Note: the PDK is modified. The flow below ran on ASAP7 with modified .lib files, in which the cells' delays, pin capacitances and power were randomly rescaled. The results are therefore not those of the original ASAP7. The other PDK files (.lef, .gds, wire RC) are unchanged.

## config.mk

```make
export PLATFORM = asap7
export DESIGN_NAME = controle_jogo_param
export DESIGN_NICKNAME = d
export VERILOG_FILES = /design/src/rtl/controle_jogo_param.sv
export SDC_FILE = /design/constraint.sdc
export NUM_CORES = 1
export LEC_CHECK = 0
export BC_NLDM_LIB_FILES = /design/modified/asap7sc7p5t_AO_RVT_FF_nldm_211120.lib /design/modified/asap7sc7p5t_INVBUF_RVT_FF_nldm_220122.lib /design/modified/asap7sc7p5t_OA_RVT_FF_nldm_211120.lib /design/modified/asap7sc7p5t_SIMPLE_RVT_FF_nldm_211120.lib /design/modified/asap7sc7p5t_SEQ_RVT_FF_nldm_220123.lib
export BUFFER_PORTS_ARGS = -buffer_cell BUFx2_ASAP7_75t_R
export CAP_MARGIN = 20
export CORE_MARGIN = 1
export CORE_UTILIZATION = 55
export CORNER = BC
export DETAILED_ROUTE_END_ITERATION = 8
export PLACE_DENSITY = 0.86
export SKIP_CTS_REPAIR_TIMING = 1
export SKIP_LAST_GASP = 1
export SLEW_MARGIN = 20
export SYNTH_ARGS = -nofsm -noshare
export SYNTH_HDL_FRONTEND = slang
export SYNTH_SLANG_ARGS = --single-unit
```

## constraint.sdc

```tcl
# times in ps, capacitances in fF
create_clock -name clock -period 337 [get_ports clock]
set_input_delay 33.7 -clock clock [delete_from_list [all_inputs] [get_ports clock]]
set_output_delay 33.7 -clock clock [all_outputs]
set_load 5 [all_outputs]
```

## src/rtl/controle_jogo_param.sv

```systemverilog
// Purpose : control unit for the memory-sequence game; owns address, round and interval timer.
// Latency : Moore FSM with registered outputs; jogada_feita -> REGISTRA -> COMPARA -> next state on 3rd edge.
// Backpres: none; the player pulse is consumed only in ESPERA / NOVA_JOGADA, ignored elsewhere.
// Ports   : clock, reset (sync, active-high); iniciar, jogada_feita, jogada_correta, modo,
//           nivel_rodadas, nivel_tempo in; endereco/rodada address outputs; registraR, gravaM,
//           zeraR strobes; leds_mem, leds_jog, vez_jogador, nova_jogada, ganhou, perdeu,
//           timeout, pronto flags; db_estado = current state code.
module controle_jogo_param #(
   parameter int ADDR_W         = 4,
   parameter int ROUNDS_MAX     = 16,
   parameter int SHOW_CYCLES    = 1000,
   parameter int GAP_CYCLES     = 500,
   parameter int TIMEOUT_CYCLES = 5000
) (
   input  logic              clock,
   input  logic              reset,
   input  logic              iniciar,
   input  logic              jogada_feita,
   input  logic              jogada_correta,
   input  logic              modo,
   input  logic              nivel_rodadas,
   input  logic              nivel_tempo,
   output logic [ADDR_W-1:0] endereco,
   output logic [ADDR_W-1:0] rodada,
   output logic              registraR,
   output logic              gravaM,
   output logic              zeraR,
   output logic              leds_mem,
   output logic              leds_jog,
   output logic              vez_jogador,
   output logic              nova_jogada,
   output logic              ganhou,
   output logic              perdeu,
   output logic              timeout,
   output logic              pronto,
   output logic [4:0]        db_estado
);

   localparam int MAX_SG = (SHOW_CYCLES > GAP_CYCLES) ? SHOW_CYCLES : GAP_CYCLES;
   localparam int MAX_C  = (MAX_SG > TIMEOUT_CYCLES) ? MAX_SG : TIMEOUT_CYCLES;
   localparam int TMR_W  = $clog2(MAX_C + 1);

   // Timer values on the last cycle of each timed visit.
   localparam logic [TMR_W-1:0] SHOW_END   = TMR_W'(SHOW_CYCLES - 1);
   localparam logic [TMR_W-1:0] GAP_END    = TMR_W'(GAP_CYCLES - 1);
   localparam logic [TMR_W-1:0] TMO_END    = TMR_W'(TIMEOUT_CYCLES - 1);
   localparam logic [TMR_W-1:0] TMO_H_END  = TMR_W'(TIMEOUT_CYCLES / 2 - 1);
   localparam logic [ADDR_W-1:0] LAST_LONG  = ADDR_W'(ROUNDS_MAX - 1);
   localparam logic [ADDR_W-1:0] LAST_SHORT = ADDR_W'(ROUNDS_MAX / 2 - 1);

   typedef enum logic [4:0] {
      S_INICIAL     = 5'h00,
      S_PREPARA     = 5'h01,
      S_MOSTRA      = 5'h02,
      S_INTERVALO   = 5'h03,
      S_INICIO_JOG  = 5'h04,
      S_ESPERA      = 5'h05,
      S_REGISTRA    = 5'h06,
      S_COMPARA     = 5'h07,
      S_PROXIMA     = 5'h08,
      S_NOVA_JOGADA = 5'h09,
      S_GRAVA       = 5'h0A,
      S_PROX_RODADA = 5'h0B,
      S_PAUSA       = 5'h0C,
      S_GANHOU      = 5'h0D,
      S_PERDEU      = 5'h0E,
      S_TIMEOUT     = 5'h0F
   } estado_t;

   estado_t             state_q, state_d;
   logic [TMR_W-1:0]    timer_q, timer_d;
   logic [ADDR_W-1:0]   endereco_q, endereco_d;
   logic [ADDR_W-1:0]   rodada_q, rodada_d;
   logic                modo_q, modo_d;
   logic                nivel_rod_q, nivel_rod_d;
   logic                nivel_tmp_q, nivel_tmp_d;

   logic registraR_q, registraR_d, gravaM_q, gravaM_d, zeraR_q, zeraR_d;
   logic leds_mem_q, leds_mem_d, leds_jog_q, leds_jog_d;
   logic vez_q, vez_d, nova_q, nova_d;
   logic ganhou_q, ganhou_d, perdeu_q, perdeu_d, timeout_q, timeout_d, pronto_q, pronto_d;

   logic [ADDR_W-1:0] last;
   logic [TMR_W-1:0]  lim_end;
   logic              timed;

   always_comb begin
      last    = nivel_rod_q ? LAST_LONG : LAST_SHORT;
      lim_end = nivel_tmp_q ? TMO_H_END : TMO_END;
   end

   always_comb begin
      state_d     = state_q;
      endereco_d  = endereco_q;
      rodada_d    = rodada_q;
      modo_d      = modo_q;
      nivel_rod_d = nivel_rod_q;
      nivel_tmp_d = nivel_tmp_q;

      case (state_q)
         S_INICIAL:     if (iniciar) state_d = S_PREPARA;
         S_PREPARA: begin
            modo_d      = modo;
            nivel_rod_d = nivel_rodadas;
            nivel_tmp_d = nivel_tempo;
            state_d     = S_MOSTRA;
         end
         S_MOSTRA:
            if (timer_q == SHOW_END)
               state_d = (endereco_q == rodada_q) ? S_INICIO_JOG : S_INTERVALO;
         S_INTERVALO:
            if (timer_q == GAP_END) begin
               endereco_d = endereco_q + ADDR_W'(1);
               state_d    = S_MOSTRA;
            end
         S_INICIO_JOG:  state_d = S_ESPERA;
         // The pulse takes priority over a timeout landing on the same cycle.
         S_ESPERA:
            if (jogada_feita)            state_d = S_REGISTRA;
            else if (timer_q == lim_end) state_d = S_TIMEOUT;
         S_REGISTRA:    state_d = S_COMPARA;
         S_COMPARA:
            if (!jogada_correta)             state_d = S_PERDEU;
            else if (endereco_q < rodada_q)  state_d = S_PROXIMA;
            else if (rodada_q == last)       state_d = S_GANHOU;
            else if (modo_q)                 state_d = S_NOVA_JOGADA;
            else                             state_d = S_PROX_RODADA;
         S_PROXIMA:     state_d = S_ESPERA;
         S_NOVA_JOGADA:
            if (jogada_feita)            state_d = S_GRAVA;
            else if (timer_q == lim_end) state_d = S_TIMEOUT;
         S_GRAVA:       state_d = S_PROX_RODADA;
         S_PROX_RODADA: state_d = S_PAUSA;
         S_PAUSA:       if (timer_q == GAP_END) state_d = S_MOSTRA;
         S_GANHOU, S_PERDEU, S_TIMEOUT:
            if (iniciar) state_d = S_PREPARA;
         default:       state_d = S_INICIAL;
      endcase

      // Entry actions: counters take their new value on the edge that enters the state,
      // so the state's outputs already show the updated address/round.
      if (state_d != state_q) begin
         case (state_d)
            S_PREPARA: begin
               endereco_d = '0;
               rodada_d   = '0;
            end
            S_INICIO_JOG:  endereco_d = '0;
            S_PROXIMA:     endereco_d = endereco_q + ADDR_W'(1);
            S_NOVA_JOGADA: endereco_d = rodada_q + ADDR_W'(1);
            S_PROX_RODADA: begin
               rodada_d   = rodada_q + ADDR_W'(1);
               endereco_d = '0;
            end
            default: ;
         endcase
      end
   end

   // Timer restarts from zero on every state change, counts only in timed states.
   always_comb begin
      timed = (state_q == S_MOSTRA) || (state_q == S_INTERVALO) || (state_q == S_PAUSA) ||
              (state_q == S_ESPERA) || (state_q == S_NOVA_JOGADA);
      if (state_d != state_q) timer_d = '0;
      else if (timed)         timer_d = timer_q + TMR_W'(1);
      else                    timer_d = timer_q;
   end

   // Outputs are decoded from the next state and registered, keeping them glitch-free.
   always_comb begin
      zeraR_d     = (state_d == S_INICIAL);
      registraR_d = (state_d == S_REGISTRA);
      gravaM_d    = (state_d == S_GRAVA);
      leds_mem_d  = (state_d == S_MOSTRA);
      leds_jog_d  = (state_d == S_COMPARA);
      vez_d       = (state_d == S_ESPERA) || (state_d == S_NOVA_JOGADA);
      nova_d      = (state_d == S_NOVA_JOGADA);
      ganhou_d    = (state_d == S_GANHOU);
      perdeu_d    = (state_d == S_PERDEU) || (state_d == S_TIMEOUT);
      timeout_d   = (state_d == S_TIMEOUT);
      pronto_d    = (state_d == S_GANHOU) || (state_d == S_PERDEU) || (state_d == S_TIMEOUT);
   end

   always_ff @(posedge clock) begin
      if (reset) begin
         state_q     <= S_INICIAL;
         timer_q     <= '0;
         endereco_q  <= '0;
         rodada_q    <= '0;
         modo_q      <= 1'b0;
         nivel_rod_q <= 1'b0;
         nivel_tmp_q <= 1'b0;
         zeraR_q     <= 1'b1;
         registraR_q <= 1'b0;
         gravaM_q    <= 1'b0;
         leds_mem_q  <= 1'b0;
         leds_jog_q  <= 1'b0;
         vez_q       <= 1'b0;
         nova_q      <= 1'b0;
         ganhou_q    <= 1'b0;
         perdeu_q    <= 1'b0;
         timeout_q   <= 1'b0;
         pronto_q    <= 1'b0;
      end else begin
         state_q     <= state_d;
         timer_q     <= timer_d;
         endereco_q  <= endereco_d;
         rodada_q    <= rodada_d;
         modo_q      <= modo_d;
         nivel_rod_q <= nivel_rod_d;
         nivel_tmp_q <= nivel_tmp_d;
         zeraR_q     <= zeraR_d;
         registraR_q <= registraR_d;
         gravaM_q    <= gravaM_d;
         leds_mem_q  <= leds_mem_d;
         leds_jog_q  <= leds_jog_d;
         vez_q       <= vez_d;
         nova_q      <= nova_d;
         ganhou_q    <= ganhou_d;
         perdeu_q    <= perdeu_d;
         timeout_q   <= timeout_d;
         pronto_q    <= pronto_d;
      end
   end

   assign endereco    = endereco_q;
   assign rodada      = rodada_q;
   assign zeraR       = zeraR_q;
   assign registraR   = registraR_q;
   assign gravaM      = gravaM_q;
   assign leds_mem    = leds_mem_q;
   assign leds_jog    = leds_jog_q;
   assign vez_jogador = vez_q;
   assign nova_jogada = nova_q;
   assign ganhou      = ganhou_q;
   assign perdeu      = perdeu_q;
   assign timeout     = timeout_q;
   assign pronto      = pronto_q;
   assign db_estado   = state_q;

endmodule

```

## asap7_excerpts/config.mk

```make
# From asap7/config.mk (excerpt)
# A value set with ?= is a default, which the design's own settings replace.
export DONT_USE_CELLS          = *x1p*_ASAP7* *xp*_ASAP7*
export DONT_USE_CELLS          += SDF* ICG*
export IO_PLACER_H             ?= M4
export IO_PLACER_V             ?= M5
export PLACE_DENSITY ?= 0.60
export MIN_ROUTING_LAYER       ?= M2
export MIN_CLK_ROUTING_LAYER   ?= M4
export MAX_ROUTING_LAYER       ?= M7
```

## asap7_excerpts/tech.lef

```lef
# From asap7/lef/asap7_tech_1x_201209.lef (excerpt)
LAYER M1
  TYPE ROUTING ;
  DIRECTION VERTICAL ;
  PITCH 0.036 ;
  WIDTH 0.018 ;
END M1
LAYER M2
  TYPE ROUTING ;
  DIRECTION HORIZONTAL ;
  WIDTH 0.018 ;
  PITCH 0.045 0.036 ;
END M2
LAYER M3
  TYPE ROUTING ;
  DIRECTION VERTICAL ;
  PITCH 0.036 ;
  WIDTH 0.018 ;
END M3
LAYER M4
  TYPE ROUTING ;
  DIRECTION HORIZONTAL ;
  PITCH 0.048 ;
  WIDTH 0.024 ;
END M4
LAYER M5
  TYPE ROUTING ;
  DIRECTION VERTICAL ;
  PITCH 0.048 ;
  WIDTH 0.024 ;
END M5
LAYER M6
  TYPE ROUTING ;
  DIRECTION HORIZONTAL ;
  PITCH 0.064 ;
  WIDTH 0.032 ;
END M6
LAYER M7
  TYPE ROUTING ;
  DIRECTION VERTICAL ;
  PITCH 0.064 ;
  WIDTH 0.032 ;
  TYPE ROUTING ;
  DIRECTION VERTICAL ;
END M7
# From asap7/lef/asap7sc7p5t_28_R_1x_220121a.lef (excerpt)
SITE asap7sc7p5t
  CLASS CORE ;
  SIZE 0.054 BY 0.270 ;
END asap7sc7p5t
```

## asap7_excerpts/setRC.tcl

```tcl
# From asap7/setRC.tcl (excerpt)
# Resistance in kohm and capacitance in fF, per um of wire. Final timing uses extracted values instead.
set_layer_rc -layer M2 -resistance 4.62311E-02 -capacitance 1.84542E-01
set_layer_rc -layer M3 -resistance 3.63251E-02 -capacitance 1.53955E-01
set_layer_rc -layer M4 -resistance 2.03083E-02 -capacitance 1.89434E-01
set_layer_rc -layer M5 -resistance 1.93005E-02 -capacitance 1.71593E-01
set_layer_rc -layer M6 -resistance 1.18619E-02 -capacitance 1.76146E-01
set_layer_rc -layer M7 -resistance 1.25311E-02 -capacitance 1.47030E-01
set_wire_rc -signal -resistance 3.23151E-02 -capacitance 1.73323E-01
set_wire_rc -clock -resistance 5.13971E-02 -capacitance 1.44549E-01
```

## asap7_excerpts/modified/cells.lib

```liberty
/* modified .lib (not the original values) */
/* Excerpt of the modified library that the flow read. It holds, for a selection of cell families,
   the type with the most instances after synthesis (run 1). It also covers part of the worst setup
   path after synthesis (run 1). Some of that path's arcs have their delay table, with only the
   index points near the path's slews and loads. The other tables are samples, cut to their first
   index points. Units and nominal conditions, the same in each file, are given once. Everything
   else is left out. */
/* /design/modified/asap7sc7p5t_AO_RVT_FF_nldm_211120.lib (modified) */
library (asap7sc7p5t_AO_RVT_FF_nldm_211120) {
  delay_model : table_lookup;
  capacitive_load_unit (1,ff);
  leakage_power_unit : "1pW";
  time_unit : "1ps";
  voltage_unit : "1V";
  input_threshold_pct_fall : 50;
  input_threshold_pct_rise : 50;
  nom_voltage : 0.77;
  output_threshold_pct_fall : 50;
  output_threshold_pct_rise : 50;
  slew_lower_threshold_pct_fall : 10;
  slew_lower_threshold_pct_rise : 10;
  slew_upper_threshold_pct_fall : 90;
  slew_upper_threshold_pct_rise : 90;
  lu_table_template (delay_template_7x7_x1) {
    variable_1 : input_net_transition;
    variable_2 : total_output_net_capacitance;
  }
  power_lut_template (power_template_7x7_x1) {
    variable_1 : input_transition_time;
    variable_2 : total_output_net_capacitance;
  }
  cell (AO21x1_ASAP7_75t_R) {
    area : 0.08748;
    leakage_power () {
      value : 197.656;
    }
    pin (Y) {
      direction : output;
      function : "(A1 * A2) + (B)";
      max_capacitance : 46.08;
      timing () {
        related_pin : "A1";
        timing_sense : positive_unate;
        timing_type : combinational;
        cell_rise (delay_template_7x7_x1) {
          index_1 ("5, 10");
          index_2 ("0.72, 1.44, 2.88");
          values ( \
            "11.6902, 13.8468, 17.7096", \
            "12.5226, 14.6827, 18.5404" \
          );
        }
      }
      internal_power () {
        related_pin : "B";
        when : "(!A1 * !A2)";
        rise_power (power_template_7x7_x1) {
          index_1 ("5, 10");
          index_2 ("0.72, 1.44, 2.88");
          values ( \
            "0.124563, 0.130423, 0.135505", \
            "0.118582, 0.123404, 0.128664" \
          );
        }
      }
    }
    pin (A1) {
      direction : input;
      capacitance : 0.675809;
    }
    pin (A2) {
      direction : input;
      capacitance : 0.691249;
    }
    pin (B) {
      direction : input;
      capacitance : 0.691565;
    }
  }
}
/* /design/modified/asap7sc7p5t_INVBUF_RVT_FF_nldm_220122.lib (modified) */
library (asap7sc7p5t_INVBUF_RVT_FF_nldm_211120) {
  lu_table_template (delay_template_7x7_x1) {
    variable_1 : input_net_transition;
    variable_2 : total_output_net_capacitance;
  }
  cell (BUFx2_ASAP7_75t_R) {
    area : 0.0729;
    leakage_power () {
      value : 190.483;
    }
    pin (Y) {
      direction : output;
      function : "A";
      max_capacitance : 92.16;
    }
    pin (A) {
      direction : input;
      capacitance : 0.657828;
    }
  }
  cell (BUFx3_ASAP7_75t_R) {
    area : 0.08748;
    pin (Y) {
      direction : output;
      function : "A";
      max_capacitance : 92.16;
      timing () {
        related_pin : "A";
        timing_sense : positive_unate;
        timing_type : combinational;
        cell_fall (delay_template_7x7_x1) {
          index_1 ("5, 10");
          index_2 ("2.88, 5.76");
          values ( \
            "10.8907, 13.0367", \
            "12.1666, 14.3072" \
          );
        }
      }
    }
    pin (A) {
      direction : input;
      capacitance : 0.790605;
    }
  }
  cell (INVx1_ASAP7_75t_R) {
    area : 0.04374;
    leakage_power () {
      value : 66.8632;
    }
    pin (Y) {
      direction : output;
      function : "!A";
      max_capacitance : 46.08;
      timing () {
        related_pin : "A";
        timing_sense : negative_unate;
        timing_type : combinational;
        cell_fall (delay_template_7x7_x1) {
          index_1 ("20, 40");
          index_2 ("5.76, 11.52");
          values ( \
            "12.3245, 19.9725", \
            "15.8049, 23.726" \
          );
        }
      }
    }
    pin (A) {
      direction : input;
      capacitance : 0.615344;
    }
  }
}
/* /design/modified/asap7sc7p5t_OA_RVT_FF_nldm_211120.lib (modified) */
library (asap7sc7p5t_OA_RVT_FF_nldm_211120) {
  lu_table_template (delay_template_7x7_x1) {
    variable_1 : input_net_transition;
    variable_2 : total_output_net_capacitance;
  }
  cell (OA211x2_ASAP7_75t_R) {
    area : 0.11664;
    leakage_power () {
      value : 145.028;
    }
    pin (Y) {
      direction : output;
      function : "(A1 * B * C) + (A2 * B * C)";
      max_capacitance : 92.16;
      timing () {
        related_pin : "A1";
        timing_sense : positive_unate;
        timing_type : combinational;
        cell_rise (delay_template_7x7_x1) {
          index_1 ("5, 10");
          index_2 ("1.44, 2.88");
          values ( \
            "11.0346, 12.6788", \
            "11.8439, 13.4335" \
          );
        }
      }
    }
    pin (A1) {
      direction : input;
      capacitance : 0.584459;
    }
    pin (A2) {
      direction : input;
      capacitance : 0.616053;
    }
    pin (B) {
      direction : input;
      capacitance : 0.471978;
    }
    pin (C) {
      direction : input;
      capacitance : 0.483042;
    }
  }
}
/* /design/modified/asap7sc7p5t_SIMPLE_RVT_FF_nldm_211120.lib (modified) */
library (asap7sc7p5t_SIMPLE_RVT_FF_nldm_250407) {
  lu_table_template (delay_template_7x7) {
    variable_1 : input_net_transition;
    variable_2 : total_output_net_capacitance;
  }
  power_lut_template (power_template_7x7) {
    variable_1 : input_transition_time;
    variable_2 : total_output_net_capacitance;
  }
  cell (AND2x2_ASAP7_75t_R) {
    area : 0.08748;
    pin (Y) {
      direction : output;
      function : "(A * B)";
      max_capacitance : 92.16;
      timing () {
        related_pin : "B";
        timing_sense : positive_unate;
        timing_type : combinational;
        cell_rise (delay_template_7x7) {
          index_1 ("5, 10, 20");
          index_2 ("1.44, 2.88, 5.76");
          values ( \
            "9.02261, 10.5797, 13.2569", \
            "9.92459, 11.4749, 14.1604", \
            "11.5779, 13.1274, 15.8256" \
          );
        }
      }
    }
    pin (A) {
      direction : input;
      capacitance : 0.616424;
    }
    pin (B) {
      direction : input;
      capacitance : 0.628942;
    }
  }
  cell (AND3x1_ASAP7_75t_R) {
    area : 0.08748;
    cell_leakage_power : 140.571;
    leakage_power () {
      value : 140.571;
    }
    pin (Y) {
      direction : output;
      function : "(A * B * C)";
      max_capacitance : 46.08;
      internal_power () {
        related_pin : "C";
        rise_power (power_template_7x7) {
          index_1 ("5, 10, 20");
          index_2 ("0.72, 1.44, 2.88");
          values ( \
            "0.31867, 0.327324, 0.337767", \
            "0.309273, 0.317834, 0.32831", \
            "0.300555, 0.306156, 0.315487" \
          );
        }
      }
    }
    pin (A) {
      direction : input;
      capacitance : 0.712121;
    }
    pin (B) {
      direction : input;
      capacitance : 0.667567;
    }
    pin (C) {
      direction : input;
      capacitance : 0.703505;
    }
  }
  cell (NAND2x1_ASAP7_75t_R) {
    area : 0.08748;
    cell_leakage_power : 148.236;
    leakage_power () {
      value : 148.236;
    }
    pin (Y) {
      direction : output;
      function : "(!A) + (!B)";
      max_capacitance : 46.08;
      timing () {
        related_pin : "A";
        timing_sense : negative_unate;
        timing_type : combinational;
        cell_rise (delay_template_7x7) {
          index_1 ("5, 10");
          index_2 ("0.72, 1.44");
          values ( \
            "5.66111, 7.12276", \
            "6.85761, 8.32799" \
          );
        }
      }
    }
    pin (A) {
      direction : input;
      capacitance : 1.00345;
    }
    pin (B) {
      direction : input;
      capacitance : 1.00491;
    }
  }
  cell (NOR2x1_ASAP7_75t_R) {
    area : 0.08748;
    cell_leakage_power : 86.2411;
    leakage_power () {
      value : 86.2411;
    }
    pin (Y) {
      direction : output;
      function : "(!A * !B)";
      max_capacitance : 46.08;
      timing () {
        related_pin : "A";
        timing_sense : negative_unate;
        timing_type : combinational;
        cell_rise (delay_template_7x7) {
          index_1 ("5, 10, 20");
          index_2 ("0.72, 1.44");
          values ( \
            "5.14832, 6.5817", \
            "6.07307, 7.5522", \
            "7.26445, 9.02797" \
          );
        }
      }
    }
    pin (A) {
      direction : input;
      capacitance : 1.22017;
    }
    pin (B) {
      direction : input;
      capacitance : 1.23669;
    }
  }
  cell (OR3x1_ASAP7_75t_R) {
    area : 0.08748;
    cell_leakage_power : 165.999;
    leakage_power () {
      value : 165.999;
    }
    pin (Y) {
      direction : output;
      function : "(A) + (B) + (C)";
      max_capacitance : 46.08;
    }
    pin (A) {
      direction : input;
      capacitance : 0.581789;
    }
    pin (B) {
      direction : input;
      capacitance : 0.545736;
    }
    pin (C) {
      direction : input;
      capacitance : 0.575179;
    }
  }
  cell (OR4x1_ASAP7_75t_R) {
    area : 0.10206;
    pin (Y) {
      direction : output;
      function : "(A) + (B) + (C) + (D)";
      max_capacitance : 46.08;
      timing () {
        related_pin : "D";
        timing_sense : positive_unate;
        timing_type : combinational;
        cell_fall (delay_template_7x7) {
          index_1 ("5, 10, 20");
          index_2 ("0.72, 1.44, 2.88, 5.76");
          values ( \
            "20.1271, 22.4005, 26.1191, 32.3787", \
            "20.7552, 23.0269, 26.7415, 33.0006", \
            "21.9451, 24.2231, 27.9375, 34.1852" \
          );
        }
      }
    }
    pin (A) {
      direction : input;
      capacitance : 0.584668;
    }
    pin (B) {
      direction : input;
      capacitance : 0.546144;
    }
    pin (C) {
      direction : input;
      capacitance : 0.544977;
    }
    pin (D) {
      direction : input;
      capacitance : 0.561094;
    }
  }
  cell (TIELOx1_ASAP7_75t_R) {
    area : 0.04374;
    cell_leakage_power : 2.99402;
    leakage_power () {
      value : 2.99402;
    }
    pin (L) {
      direction : output;
      function : "0";
    }
  }
  cell (XNOR2x1_ASAP7_75t_R) {
    area : 0.17496;
    pin (Y) {
      direction : output;
      function : "(A * B) + (!A * !B)";
      max_capacitance : 46.08;
      timing () {
        related_pin : "B";
        timing_sense : non_unate;
        timing_type : combinational;
        cell_rise (delay_template_7x7) {
          index_1 ("5, 10, 20, 40");
          index_2 ("0.72, 1.44");
          values ( \
            "5.018, 6.31805", \
            "5.82732, 7.11942", \
            "7.02341, 8.53171", \
            "8.80856, 10.6153" \
          );
        }
      }
    }
    pin (A) {
      direction : input;
      capacitance : 1.39541;
    }
    pin (B) {
      direction : input;
      capacitance : 1.41037;
    }
  }
  cell (XNOR2x2_ASAP7_75t_R) {
    area : 0.16038;
    cell_leakage_power : 239.266;
    leakage_power () {
      value : 239.266;
    }
    pin (Y) {
      direction : output;
      function : "(A * B) + (!A * !B)";
      max_capacitance : 92.16;
    }
    pin (A) {
      direction : input;
      capacitance : 0.898259;
    }
    pin (B) {
      direction : input;
      capacitance : 0.841902;
    }
  }
}
/* /design/modified/asap7sc7p5t_SEQ_RVT_FF_nldm_220123.lib (modified) */
library (asap7sc7p5t_SEQ_RVT_FF_nldm_220123) {
  lu_table_template (delay_template_7x7) {
    variable_1 : input_net_transition;
    variable_2 : total_output_net_capacitance;
  }
  power_lut_template (passive_power_template_7x1) {
    variable_1 : input_transition_time;
  }
  cell (DFFHQNx1_ASAP7_75t_R) {
    area : 0.2916;
    leakage_power () {
      value : 248.652;
    }
    pin (QN) {
      direction : output;
      function : "IQN";
      max_capacitance : 46.08;
      timing () {
        related_pin : "CLK";
        timing_sense : non_unate;
        timing_type : rising_edge;
        cell_rise (delay_template_7x7) {
          index_1 ("5, 10");
          index_2 ("2.88, 5.76");
          values ( \
            "31.8997, 38.7371", \
            "33.0541, 39.907" \
          );
        }
      }
    }
    pin (CLK) {
      direction : input;
      capacitance : 0.621192;
      internal_power () {
        when : "(!D * !QN)";
        fall_power (passive_power_template_7x1) {
          index_1 ("5, 10, 20");
          values ( \
            "0.686142, 0.680603, 0.675674" \
          );
        }
      }
    }
    pin (D) {
      direction : input;
      capacitance : 0.739406;
    }
    ff (IQN,IQNN) {
      clocked_on : "CLK";
      next_state : "!D";
    }
  }
}
```

# results with the modified .lib
# --- The excerpt's cells in the synthesized netlist (run 1) ---
synth_cell_usage:
  columns: ["lib_cell", "n", "area_um2"]
  rows:
  - ["DFFHQNx1", 39, 11.372]
  - ["INVx1", 29, 1.268]
  - ["AO21x1", 26, 2.274]
  - ["AND3x1", 25, 2.187]
  - ["NAND2x1", 22, 1.925]
  - ["NOR2x1", 19, 1.662]
  - ["OR3x1", 17, 1.487]
  - ["AND2x2", 14, 1.225]
  - ["XNOR2x2", 13, 2.085]
  - ["OA211x2", 11, 1.283]
  - ["OR4x1", 9, 0.919]
  - ["BUFx2", 8, 0.583]
  - ["BUFx3", 4, 0.350]
  - ["XNOR2x1", 2, 0.350]
  - ["TIELOx1", 1, 0.044]
  - ["other types (23)", 70, 8.136]
  - ["total", 309, 37.150]

# --- Cell delays on the worst setup path before layout (run 1) ---
# No wires, ideal clock.
synth_launch:
  path_type: "flip-flop to flip-flop"
  launch_clk_at_ps: 0.0
synth_arcs:
  columns: ["lib_cell", "pins", "edges", "input_transition_ps", "load_fF", "arc_delay_ps", "out_arrival_ps"]
  rows:
  - ["DFFHQNx1", "CLK to QN", "rise to rise", 0.0, 5.04, 35.9, 35.9]
  - ["INVx1", "A to Y", "rise to fall", 28.5, 7.90, 16.7, 52.5]
  - ["OR3x1", "A to Y", "fall to fall", 24.7, 1.40, 20.2, 72.7]
  - ["AND3x2", "A to Y", "fall to fall", 9.6, 4.47, 11.0, 83.7]
  - ["OR4x1", "D to Y", "fall to fall", 8.6, 3.21, 27.3, 111.0]
  - ["OR4x1", "D to Y", "fall to fall", 17.7, 0.79, 21.9, 132.9]
  - ["BUFx3", "A to Y", "fall to fall", 8.2, 5.03, 13.3, 146.2]
  - ["OR3x1", "C to Y", "fall to fall", 9.2, 2.74, 21.3, 167.5]
  - ["OR3x1", "C to Y", "fall to fall", 14.6, 2.07, 20.4, 187.9]
  - ["XNOR2x1", "B to Y", "fall to rise", 12.0, 0.63, 5.9, 193.8]
  - ["AND2x2", "B to Y", "rise to rise", 7.2, 0.74, 8.7, 202.4]
synth_capture:
  arrival_time_ps: 202.4
  required_time_ps: 325.9
  path_slack_ps: 123.5

# results with the modified .lib
==> impl_metrics.toml, run 1 <==
[power_and_ir_drop]
ir_worst_vdd_uv = 2630
pwr_dens_nw_per_um2 = 9090
static-leakage-power_nw = 52.0

[synthesis]
ys_warn_count = 1
syn_area_per_cell_sq_um = 0.120
synthFlopType = "DFFHQNx1_ASAP7_75t_R"
async_flop_share = 0
syn-num-nets = 317
ys_seq_area_frac = 0.306
post_synth_num_cell_types = 38
syn_area_sq_um = 37.2
yosys_register_bits = 39
cell_count_after_synthesis = 309

[detailed_routing]
detailedRoute.firstPassIterationCount = 4
routed_wl_microns = 667
avgRoutedWirePerCell_microns = 1.70
route.antenna.remaining_nets = 0
vias_per_cell = 6.99
drtIter0Drc = 46
routed-via-count = 2739
drc = 0

[sta]
rsz0062_at_grt = "false"
final_period_minus_worst_setup_slack_ps = 251
worst_clock_skew_ps = 4.47
fin_crit_sh = 0.745
max_slew.worst_pin.slew_ps = 92.3
final_setup_fails = 0
achievable-frequency_mhz = 3990
fin_tns_setup_ps = 0
max-slew-margin-rel = 0.712
final_report_hold_violation_count = 0
timing_max_transition_violations_final = 0

[cells_and_area]
mostFrequentLayoutCell = "DFFHQNx1_ASAP7_75t_R"
drive_above_1_share = 0.331
fin_cells = 392
nets = 339
most_used_cells_in_the_layout_excluding_fill_and_tap_cells = "DFFHQNx1_ASAP7_75t_R, BUFx2_ASAP7_75t_R, INVx1_ASAP7_75t_R"
antennaDiodeCount = 0
syn_to_final_growth_pct = 9.34

[floorplanning]
fp.coreArea_sq_um = 66.0
die_area_sq_um = 104
floorplan.rows = 30
design.portCount = 32
floorplan.initialDensity = 0.562
floorplan.die.height_microns = 10.2
die_w_microns = 10.2

[clock_tree]
clk_latency_ps = 34
clockBufferDepth = 2
buffer_cell_driving_the_clock_tree_root = "BUFx2_ASAP7_75t_R"
clk_pin_slew_worst_paths_ps = 28
cts_tree = "done"
numCtsBuffers = 5
cts_htree_levels = 2
clock_sinks = 39

[global_routing]
grt_first_pass_wirelength_microns = 1090
number_of_global_route_vias_before_repair = 2467
gr-total-overflow = 0
grt_util_all_layers = 0.0812
pin_count_of_the_biggest_net_entering_global_routing = 18

[placement]
dp.cells = 384
port_buffers = 30
dp_hpwl_microns = 503
gpl.final_weighted_congestion = 0.591

[worst_hold_path]
hold_class = "in2reg"

[critical_path]
critical_path.startpoint_type = "flip-flop"
timing_worst_setup_path_type = "reg2reg"
crit_required_ps = 364
cp-end-kind = "flip-flop"
crit_path_max_fanout = 17
critPathArrivalTime_ps = 278

[run]
cap_violations = 0

[status]
run_status = "completed"
[cells in the mapped netlist, types with 9 or more instances]
| library cell | count | area, sq um |
|---|---|---|
| DFFHQNx1_ASAP7_75t_R | 39 | 11.4 |
| OR2x2_ASAP7_75t_R | 11 | 0.962 |
| AND4x1_ASAP7_75t_R | 9 | 0.919 |
| XNOR2x2_ASAP7_75t_R | 13 | 2.08 |
| AO21x1_ASAP7_75t_R | 26 | 2.27 |
| NOR2x1_ASAP7_75t_R | 19 | 1.66 |
| NAND2x1_ASAP7_75t_R | 22 | 1.92 |
| AND2x2_ASAP7_75t_R | 14 | 1.22 |
| AND3x1_ASAP7_75t_R | 25 | 2.19 |
| INVx1_ASAP7_75t_R | 29 | 1.27 |
| OR3x1_ASAP7_75t_R | 17 | 1.49 |
| OR4x1_ASAP7_75t_R | 9 | 0.919 |
| OA211x2_ASAP7_75t_R | 11 | 1.28 |
[state kept, by name, summed over array words and instances (netlist names)]
register	cells
registraR	1
nivel_tmp_q	1
ganhou	1
endereco	4
nova_jogada	1
rodada	4
nivel_rod_q	1
db_estado	4
vez_jogador	1
perdeu	1
timer_q	13
timeout	1
leds_mem	1
pronto	1
modo_q	1
leds_jog	1
zeraR	1
gravaM	1
[power breakdown]
part | total, W | switching [W] | internal (W)
clock | 0.0000973 | 0.0000749 | 0.0000224
combinational | 0.0000927 | 0.0000585 | 0.0000341
sequential | 0.000179 | 0.00000875 | 0.000171
total | 0.000369 | 0.000142 | 0.000227
[stage by stage]
| stage | setup slack (ps) | power (W) | hold slack [ps] | area (sq um) | util |
|---|---|---|---|---|---|
| floorplan | 124 | 0.000271 | 32.6 | 37.1 | - |
| global placement | 96.5 | 0.000277 | 33.5 | 39.8 | 0.602 |
| detailed placement | 93.0 | 0.000278 | 34.7 | 39.8 | 0.602 |
| CTS | 93.2 | 0.000371 | 8.44 | 40.6 | 0.615 |
| global route | 82.3 | 0.000380 | 7.36 | 40.6 | 0.615 |
| finish | 86.1 | 0.000369 | 9.02 | 40.6 | 0.615 |
[layer usage]
layer  up-vias  global-route usage  wire (microns)
M4          22              0.0220              79
M7           -                   0               0
M6           0                   0               0
M1        1097                   -               -
M3         188               0.160             326
M2        1432               0.190             242
M5           0              0.0221              18
[layout make-up]
cell class	count	area, sq um
clock inverters	3	0.481
clock buffers	5	0.365
multi-input cells	219	22.8
flip-flops and latches	39	11.4
tie cells	1	0.0437
inverters	35	1.66
fillers	341	25.4
well taps	60	1.75
repair buffers	30	2.19
[worst max-delay path, stage by stage (launching register included)]
cell                  delay (ps)
DFFHQNx1_ASAP7_75t_R          63
NAND2x1_ASAP7_75t_R           27
OR3x1_ASAP7_75t_R             15
AO21x1_ASAP7_75t_R            11
OA211x2_ASAP7_75t_R           11
AND4x1_ASAP7_75t_R            30
XNOR2x2_ASAP7_75t_R           19
AND4x1_ASAP7_75t_R            28
AND2x2_ASAP7_75t_R            19
AND3x1_ASAP7_75t_R            12
[worst paths after layout]
| check | endpoint | slack [ps] | depth (start not counted) | from |
|---|---|---|---|---|
| max | timer_q[8]$_SDFFE_PP0P_ | 86 | 9 | db_estado[2]$_SDFF_PP0_ |
| min | nivel_rod_q$_SDFFE_PP0P_ | 9 | 2 | nivel_rodadas |
| max reg2reg | timer_q[8]$_SDFFE_PP0P_ | 86 | 9 | db_estado[2]$_SDFF_PP0_ |
| min reg2reg | timer_q[8]$_SDFFE_PP0P_ | 35 | 2 | timer_q[8]$_SDFFE_PP0P_ |
[kinds of logic (layout without fill, tap and decap cells)]
kind of cell | after synthesis | in the layout | share of synthesized area
and+or+nand+nor | 134 | 134 | 0.332
AOI/OAI and AO/OA | 66 | 66 | 0.197
buffers and inverters | 50 | 73 | 0.0801
DFF | 39 | 39 | 0.306
xor gates and xnor gates | 19 | 19 | 0.0828
other | 1 | 1 | 0.00118
Note: power is estimated with default switching activity, not from simulation.
==> inputs of run 2 (changes only) <==
clock period = 240 ps   (was 337 ps; I/O delays follow)
# results with the modified .lib
==> impl_metrics.toml, run 2 (synthesized netlist as in run 1, its figures left out) <==
[worst_hold_path]
hold_class = "in2reg"
min_from = "reset"

[power_and_ir_drop]
fin_total_pwr_w = 0.000527
pwr_dens_nw_per_um2 = 12800
ir_worst_vdd_uv = 2890
static-leakage-power_nw = 54.4

[sta]
max-slew-margin-rel = 0.833
final_setup_fails = 0
fin_crit_sh = 0.904
rsz0062_at_grt = "false"
final_period_minus_worst_setup_slack_ps = 217
achievable-frequency_mhz = 4610
fin_worst_hold_slack_ps = 8.54
fin_tns_setup_ps = 0
timing_max_transition_violations_final = 0
final_report_hold_violation_count = 0
worst_clock_skew_ps = 4.09
max_slew.worst_pin.slew_ps = 53.5

[global_routing]
grt_first_pass_wirelength_microns = 1080
gr-max-usage-layer = "M2"
grt_util_all_layers = 0.0800
grt.m3_usage = 0.154
gr-total-overflow = 0
use_m4 = 0.0244
m2_usage = 0.189
number_of_global_route_vias_before_repair = 2468
pin_count_of_the_biggest_net_entering_global_routing = 18

[critical_path]
cp-end-kind = "flip-flop"
critical_path.startpoint_type = "flip-flop"
crit_required_ps = 276
timing_worst_setup_path_type = "reg2reg"
rr_worst_depth = 9
critPathArrivalTime_ps = 253
critical_path.reg2reg.endpoint = "rodada[1]$_SDFFE_PP0P_"
critical_path.startpoint = "db_estado[0]$_SDFF_PP0_"
crit_path_end = "rodada[1]$_SDFFE_PP0P_"
setup.reg_to_reg.worst_slack_ps = 23
r2r-start = "db_estado[0]$_SDFF_PP0_"
crit_path_max_fanout = 9

[cells_and_area]
num-fill-cells = 354
mostFrequentLayoutCell = "DFFHQNx1_ASAP7_75t_R"
top_register = "timer_q"
drive_above_1_share = 0.351
multi_input_comb_area_sq_um = 22.8
number_of_flip_flops_in_the_largest_register = 13
antennaDiodeCount = 0
syn_to_final_growth_pct = 11.2
seqCellArea_sq_um = 11.4
nets = 349
most_used_cells_in_the_layout_excluding_fill_and_tap_cells = "DFFHQNx1_ASAP7_75t_R, BUFx2_ASAP7_75t_R, INVx1_ASAP7_75t_R"

[clock_tree]
numCtsBuffers = 5
buffer_cell_driving_the_clock_tree_root = "BUFx2_ASAP7_75t_R"
clk_latency_ps = 34
cts_tree = "done"
clock_sinks = 39
clk_pin_slew_worst_paths_ps = 26
clockBufferDepth = 2
cts_htree_levels = 2

[detailed_routing]
avgRoutedWirePerCell_microns = 1.62
drtIter0Drc = 83
routed-via-count = 2700
routed_wl_microns = 653
drc = 0
route.antenna.remaining_nets = 0
vias_per_cell = 6.72
detailedRoute.firstPassIterationCount = 2

[placement]
dp_hpwl_microns = 496
port_buffers = 30
gpl.final_weighted_congestion = 0.586

[floorplanning]
fp.coreArea_sq_um = 66.0
die_area_sq_um = 104
floorplan.initialDensity = 0.562
floorplan.rows = 30
design.portCount = 32
die_w_microns = 10.2
floorplan.die.height_microns = 10.2

[run]
cap_violations = 0

[status]
run_status = "completed"
==> run 2: worst min-delay path by stage <==
| stage | to | slack, ps | cells past startpoint |
|---|---|---|---|
| floorplan | db_estado[0]$_SDFF_PP0_ | 25 | 1 |
| global placement | timer_q[8]$_SDFFE_PP0P_ | 34 | 2 |
| detailed placement | timer_q[8]$_SDFFE_PP0P_ | 34 | 2 |
| CTS | nivel_rod_q$_SDFFE_PP0P_ | -0.1 | 2 |
| global route | db_estado[3]$_SDFF_PP0_ | 7 | 2 |
| finish | db_estado[3]$_SDFF_PP0_ | 9 | 2 |
==> run 2: stage by stage <==
step	utilization	instances	worst slack (ps)	instance area, sq um
CTS	0.622	399	24.7	41.1
floorplan	-	309	26.5	37.1
global route	0.625	402	16.4	41.3
detailed placement	0.612	391	20.9	40.4
global placement	0.612	391	23.6	40.4
finish	0.625	402	23.1	41.3
==> run 2: metal layers <==
metal | vias to the layer above | wire length [microns] | part of all wire
M4 | 18 | 68 | 0.10
M6 | 0 | 0 | 0
M2 | 1412 | 248 | 0.38
M3 | 153 | 317 | 0.49
M7 | - | 0 | 0
M1 | 1117 | - | -
M5 | 0 | 18 | 0.028
==> run 2: critical path, stage by stage (launching register included) <==
cell                  delay (ps)
DFFHQNx1_ASAP7_75t_R          48
BUFx3_ASAP7_75t_R             19
AO21x1_ASAP7_75t_R            15
AOI21x1_ASAP7_75t_R           10
AO21x1_ASAP7_75t_R            18
OR4x1_ASAP7_75t_R             28
OR3x1_ASAP7_75t_R             22
AO21x2_ASAP7_75t_R            21
AO21x1_ASAP7_75t_R            15
AO32x1_ASAP7_75t_R            21
==> run 2: power by group <==
part / internal [W] / switching, W
clock: 0.0000361 / 0.000101
combinational: 0.0000534 / 0.0000873
sequential: 0.000239 / 0.00000943
total: 0.000329 / 0.000198
==> run 2: final cells by class <==
type / count / share of cell area
timing repair buffer: 40 / 0.0745
tie: 1 / 0.00106
clock inverter: 2 / 0.00388
multi-input combinational: 219 / 0.551
inverter: 35 / 0.0402
sequential: 39 / 0.275
tap: 60 / 0.0424
clock buffer: 6 / 0.0116
==> inputs of run 3 (changes only) <==
ABC_AREA = 1   (was unset)
# results with the modified .lib
==> impl_metrics.toml, run 3 <==
[critical_path]
timing_worst_setup_path_type = "reg2reg"
crit_required_ps = 266
critPathArrivalTime_ps = 228
cp-end-kind = "flip-flop"
rr_worst_depth = 14
critical_path.startpoint_type = "flip-flop"
critical_path.startpoint = "db_estado[1]$_SDFF_PP0_"
r2r-start = "db_estado[1]$_SDFF_PP0_"
crit_path_max_fanout = 6

[run]
cap_violations = 0

[clock_tree]
clk_latency_ps = 33
cts_htree_levels = 2
clockBufferDepth = 2
clock_sinks = 39
buffer_cell_driving_the_clock_tree_root = "BUFx2_ASAP7_75t_R"
cts_tree = "done"
numCtsBuffers = 5
clk_pin_slew_worst_paths_ps = 24

[sta]
achievable-frequency_mhz = 4960
fin_tns_setup_ps = 0
fin_crit_sh = 0.840
final_report_hold_violation_count = 0
max_slew.worst_pin.slew_ps = 69.9
rsz0062_at_grt = "false"
timing_max_transition_violations_final = 0
final_setup_fails = 0
worst_clock_skew_ps = 3.97
final_period_minus_worst_setup_slack_ps = 202
max-slew-margin-rel = 0.782

[synthesis]
syn_area_per_cell_sq_um = 0.110
yosys_register_bits = 39
most_area_consuming_cells_after_synthesis = "DFFHQNx1_ASAP7_75t_R, OAI21x1_ASAP7_75t_R, NAND2x1_ASAP7_75t_R"
synth_top_area_frac = 0.260
yosys.cell_count.top_type = "INVx1_ASAP7_75t_R"
ys_warn_count = 1
cell_count_after_synthesis = 396
post-synth-top-area-cell = "DFFHQNx1_ASAP7_75t_R"
synthFlopType = "DFFHQNx1_ASAP7_75t_R"
async_flop_share = 0
syn_area_sq_um = 43.7
synth.cells.most_frequent = "INVx1_ASAP7_75t_R, NAND2x1_ASAP7_75t_R, OAI21x1_ASAP7_75t_R"
post_synth_num_cell_types = 34
syn-num-nets = 404
ys_seq_area_frac = 0.260

[worst_hold_path]
hold_class = "in2reg"
min_delay_path_depth = 2
min_from = "reset"

[global_routing]
grt_first_pass_wirelength_microns = 1210
pin_count_of_the_biggest_net_entering_global_routing = 19
gr-total-overflow = 0
number_of_global_route_vias_before_repair = 2848
grt_util_all_layers = 0.0753

[cells_and_area]
number_of_flip_flops_in_the_largest_register = 13
drive_above_1_share = 0.294
nets = 435
syn_to_final_growth_pct = 9.05
fin_cells = 492
mostFrequentLayoutCell = "INVx1_ASAP7_75t_R"
top_register = "timer_q"
most_used_cells_in_the_layout_excluding_fill_and_tap_cells = "INVx1_ASAP7_75t_R, NAND2x1_ASAP7_75t_R, OAI21x1_ASAP7_75t_R"
antennaDiodeCount = 0
num-fill-cells = 429

[floorplanning]
floorplan.initialDensity = 0.571
floorplan.rows = 32
die_area_sq_um = 119
fp.coreArea_sq_um = 76.5
floorplan.die.height_microns = 10.9
die_w_microns = 10.9
design.portCount = 32

[detailed_routing]
routed-via-count = 2946
drc = 0
avgRoutedWirePerCell_microns = 1.41
routed_wl_microns = 693
route.antenna.remaining_nets = 0
detailedRoute.firstPassIterationCount = 2
route.layer.m2.wl_microns = 262
m4_wirelength_microns = 37
vias_per_cell = 5.99
drtIter0Drc = 51
routed_length_on_m3_microns = 368

[placement]
gpl.final_weighted_congestion = 0.577
dp_hpwl_microns = 591
port_buffers = 30
dp.cells = 483

[power_and_ir_drop]
static-leakage-power_nw = 56.2
ir_worst_vdd_uv = 3590
pwr_dens_nw_per_um2 = 14700
fin_total_pwr_w = 0.000700

[status]
run_status = "completed"
[run 3: cell count changes after synthesis, sizes merged, moves of 8 or more]
cell,before,now
OAI21,8,42
XNOR2,15,3
NOR2,20,48
AO21,27,4
OR4,9,0
OAI22,0,10
INV,35,101
BUF,15,7
OR2,11,1
NAND2,22,53
AND2,15,27
OR3,17,0
[run 3: worst paths after layout]
kind	endpoint	slack, ps
worst max-delay path	endereco[0]$_SDFF_PP0_	38
worst min-delay path	zeraR$_SDFF_PP1_	3
worst max register to register	endereco[0]$_SDFF_PP0_	38
worst min register to register	timer_q[3]$_SDFFE_PP0P_	34
[run 3: metal layers]
layer | part of all wire | global-route usage | vias up
M3 | 0.53 | 0.164 | 114
M4 | 0.053 | 0.0187 | 23
M1 | - | - | 1266
M6 | 0 | 0 | 0
M2 | 0.38 | 0.157 | 1543
M7 | 0 | 0 | -
M5 | 0.035 | 0.0219 | 0
[run 3: power breakdown]
part / total (W) / internal, W / switching, W / leakage (nW)
logic: 0.000305 / 0.0000886 / 0.000216 / 45.0
clock network: 0.000118 / 0.0000271 / 0.0000909 / 0.643
registers: 0.000278 / 0.000254 / 0.0000239 / 10.5
total: 0.000700 / 0.000369 / 0.000331 / 56.2
[run 3: kinds of logic (layout without fill, tap and decap cells)]
family	Yosys count	in the layout	synth area share
other cells	1	1	0.00100
simple gates	171	171	0.391
flops	39	39	0.260
buf+inv	108	140	0.126
xor+xnor	12	12	0.0444
compound gates	65	65	0.177
[run 3: final cells by class]
type	count	area (sq um)	share of cell area
clock inverter	3	0.160	0.00337
tap	64	1.87	0.0392
multi-input combinational	248	26.8	0.562
inverter	101	4.80	0.101
timing repair buffer	31	2.26	0.0475
tie	1	0.0437	0.000919
sequential	39	11.4	0.239
clock buffer	5	0.365	0.00765
[run 3: worst max-delay path, cell delays in order (launching register included)]
cell and delay (ps):
DFFHQNx1_ASAP7_75t_R 53, NAND2x2_ASAP7_75t_R 24, NOR2x2_ASAP7_75t_R 12, OAI21x1_ASAP7_75t_R 6
NAND2x1_ASAP7_75t_R 5, NOR2x1_ASAP7_75t_R 7, OAI21x1_ASAP7_75t_R 10, NOR2x2_ASAP7_75t_R 10
INVx3_ASAP7_75t_R 5, NAND2x2_ASAP7_75t_R 7, OAI21x1_ASAP7_75t_R 13, OAI21x1_ASAP7_75t_R 17
INVx2_ASAP7_75t_R 4, NAND2x1_ASAP7_75t_R 6, AND3x2_ASAP7_75t_R 12
[run 3: through the flow]
stage | setup slack, ps | cell area, sq um | util | hold slack (ps)
finish | 38.3 | 47.6 | 0.622 | 2.76
floorplan | 53.0 | 43.7 | - | 25.6
global route | 33.0 | 47.6 | 0.622 | 0.457
global placement | 40.9 | 47.0 | 0.615 | 33.2
detailed placement | 38.8 | 47.0 | 0.615 | 33.4
CTS | 40.2 | 47.5 | 0.621 | -1.07
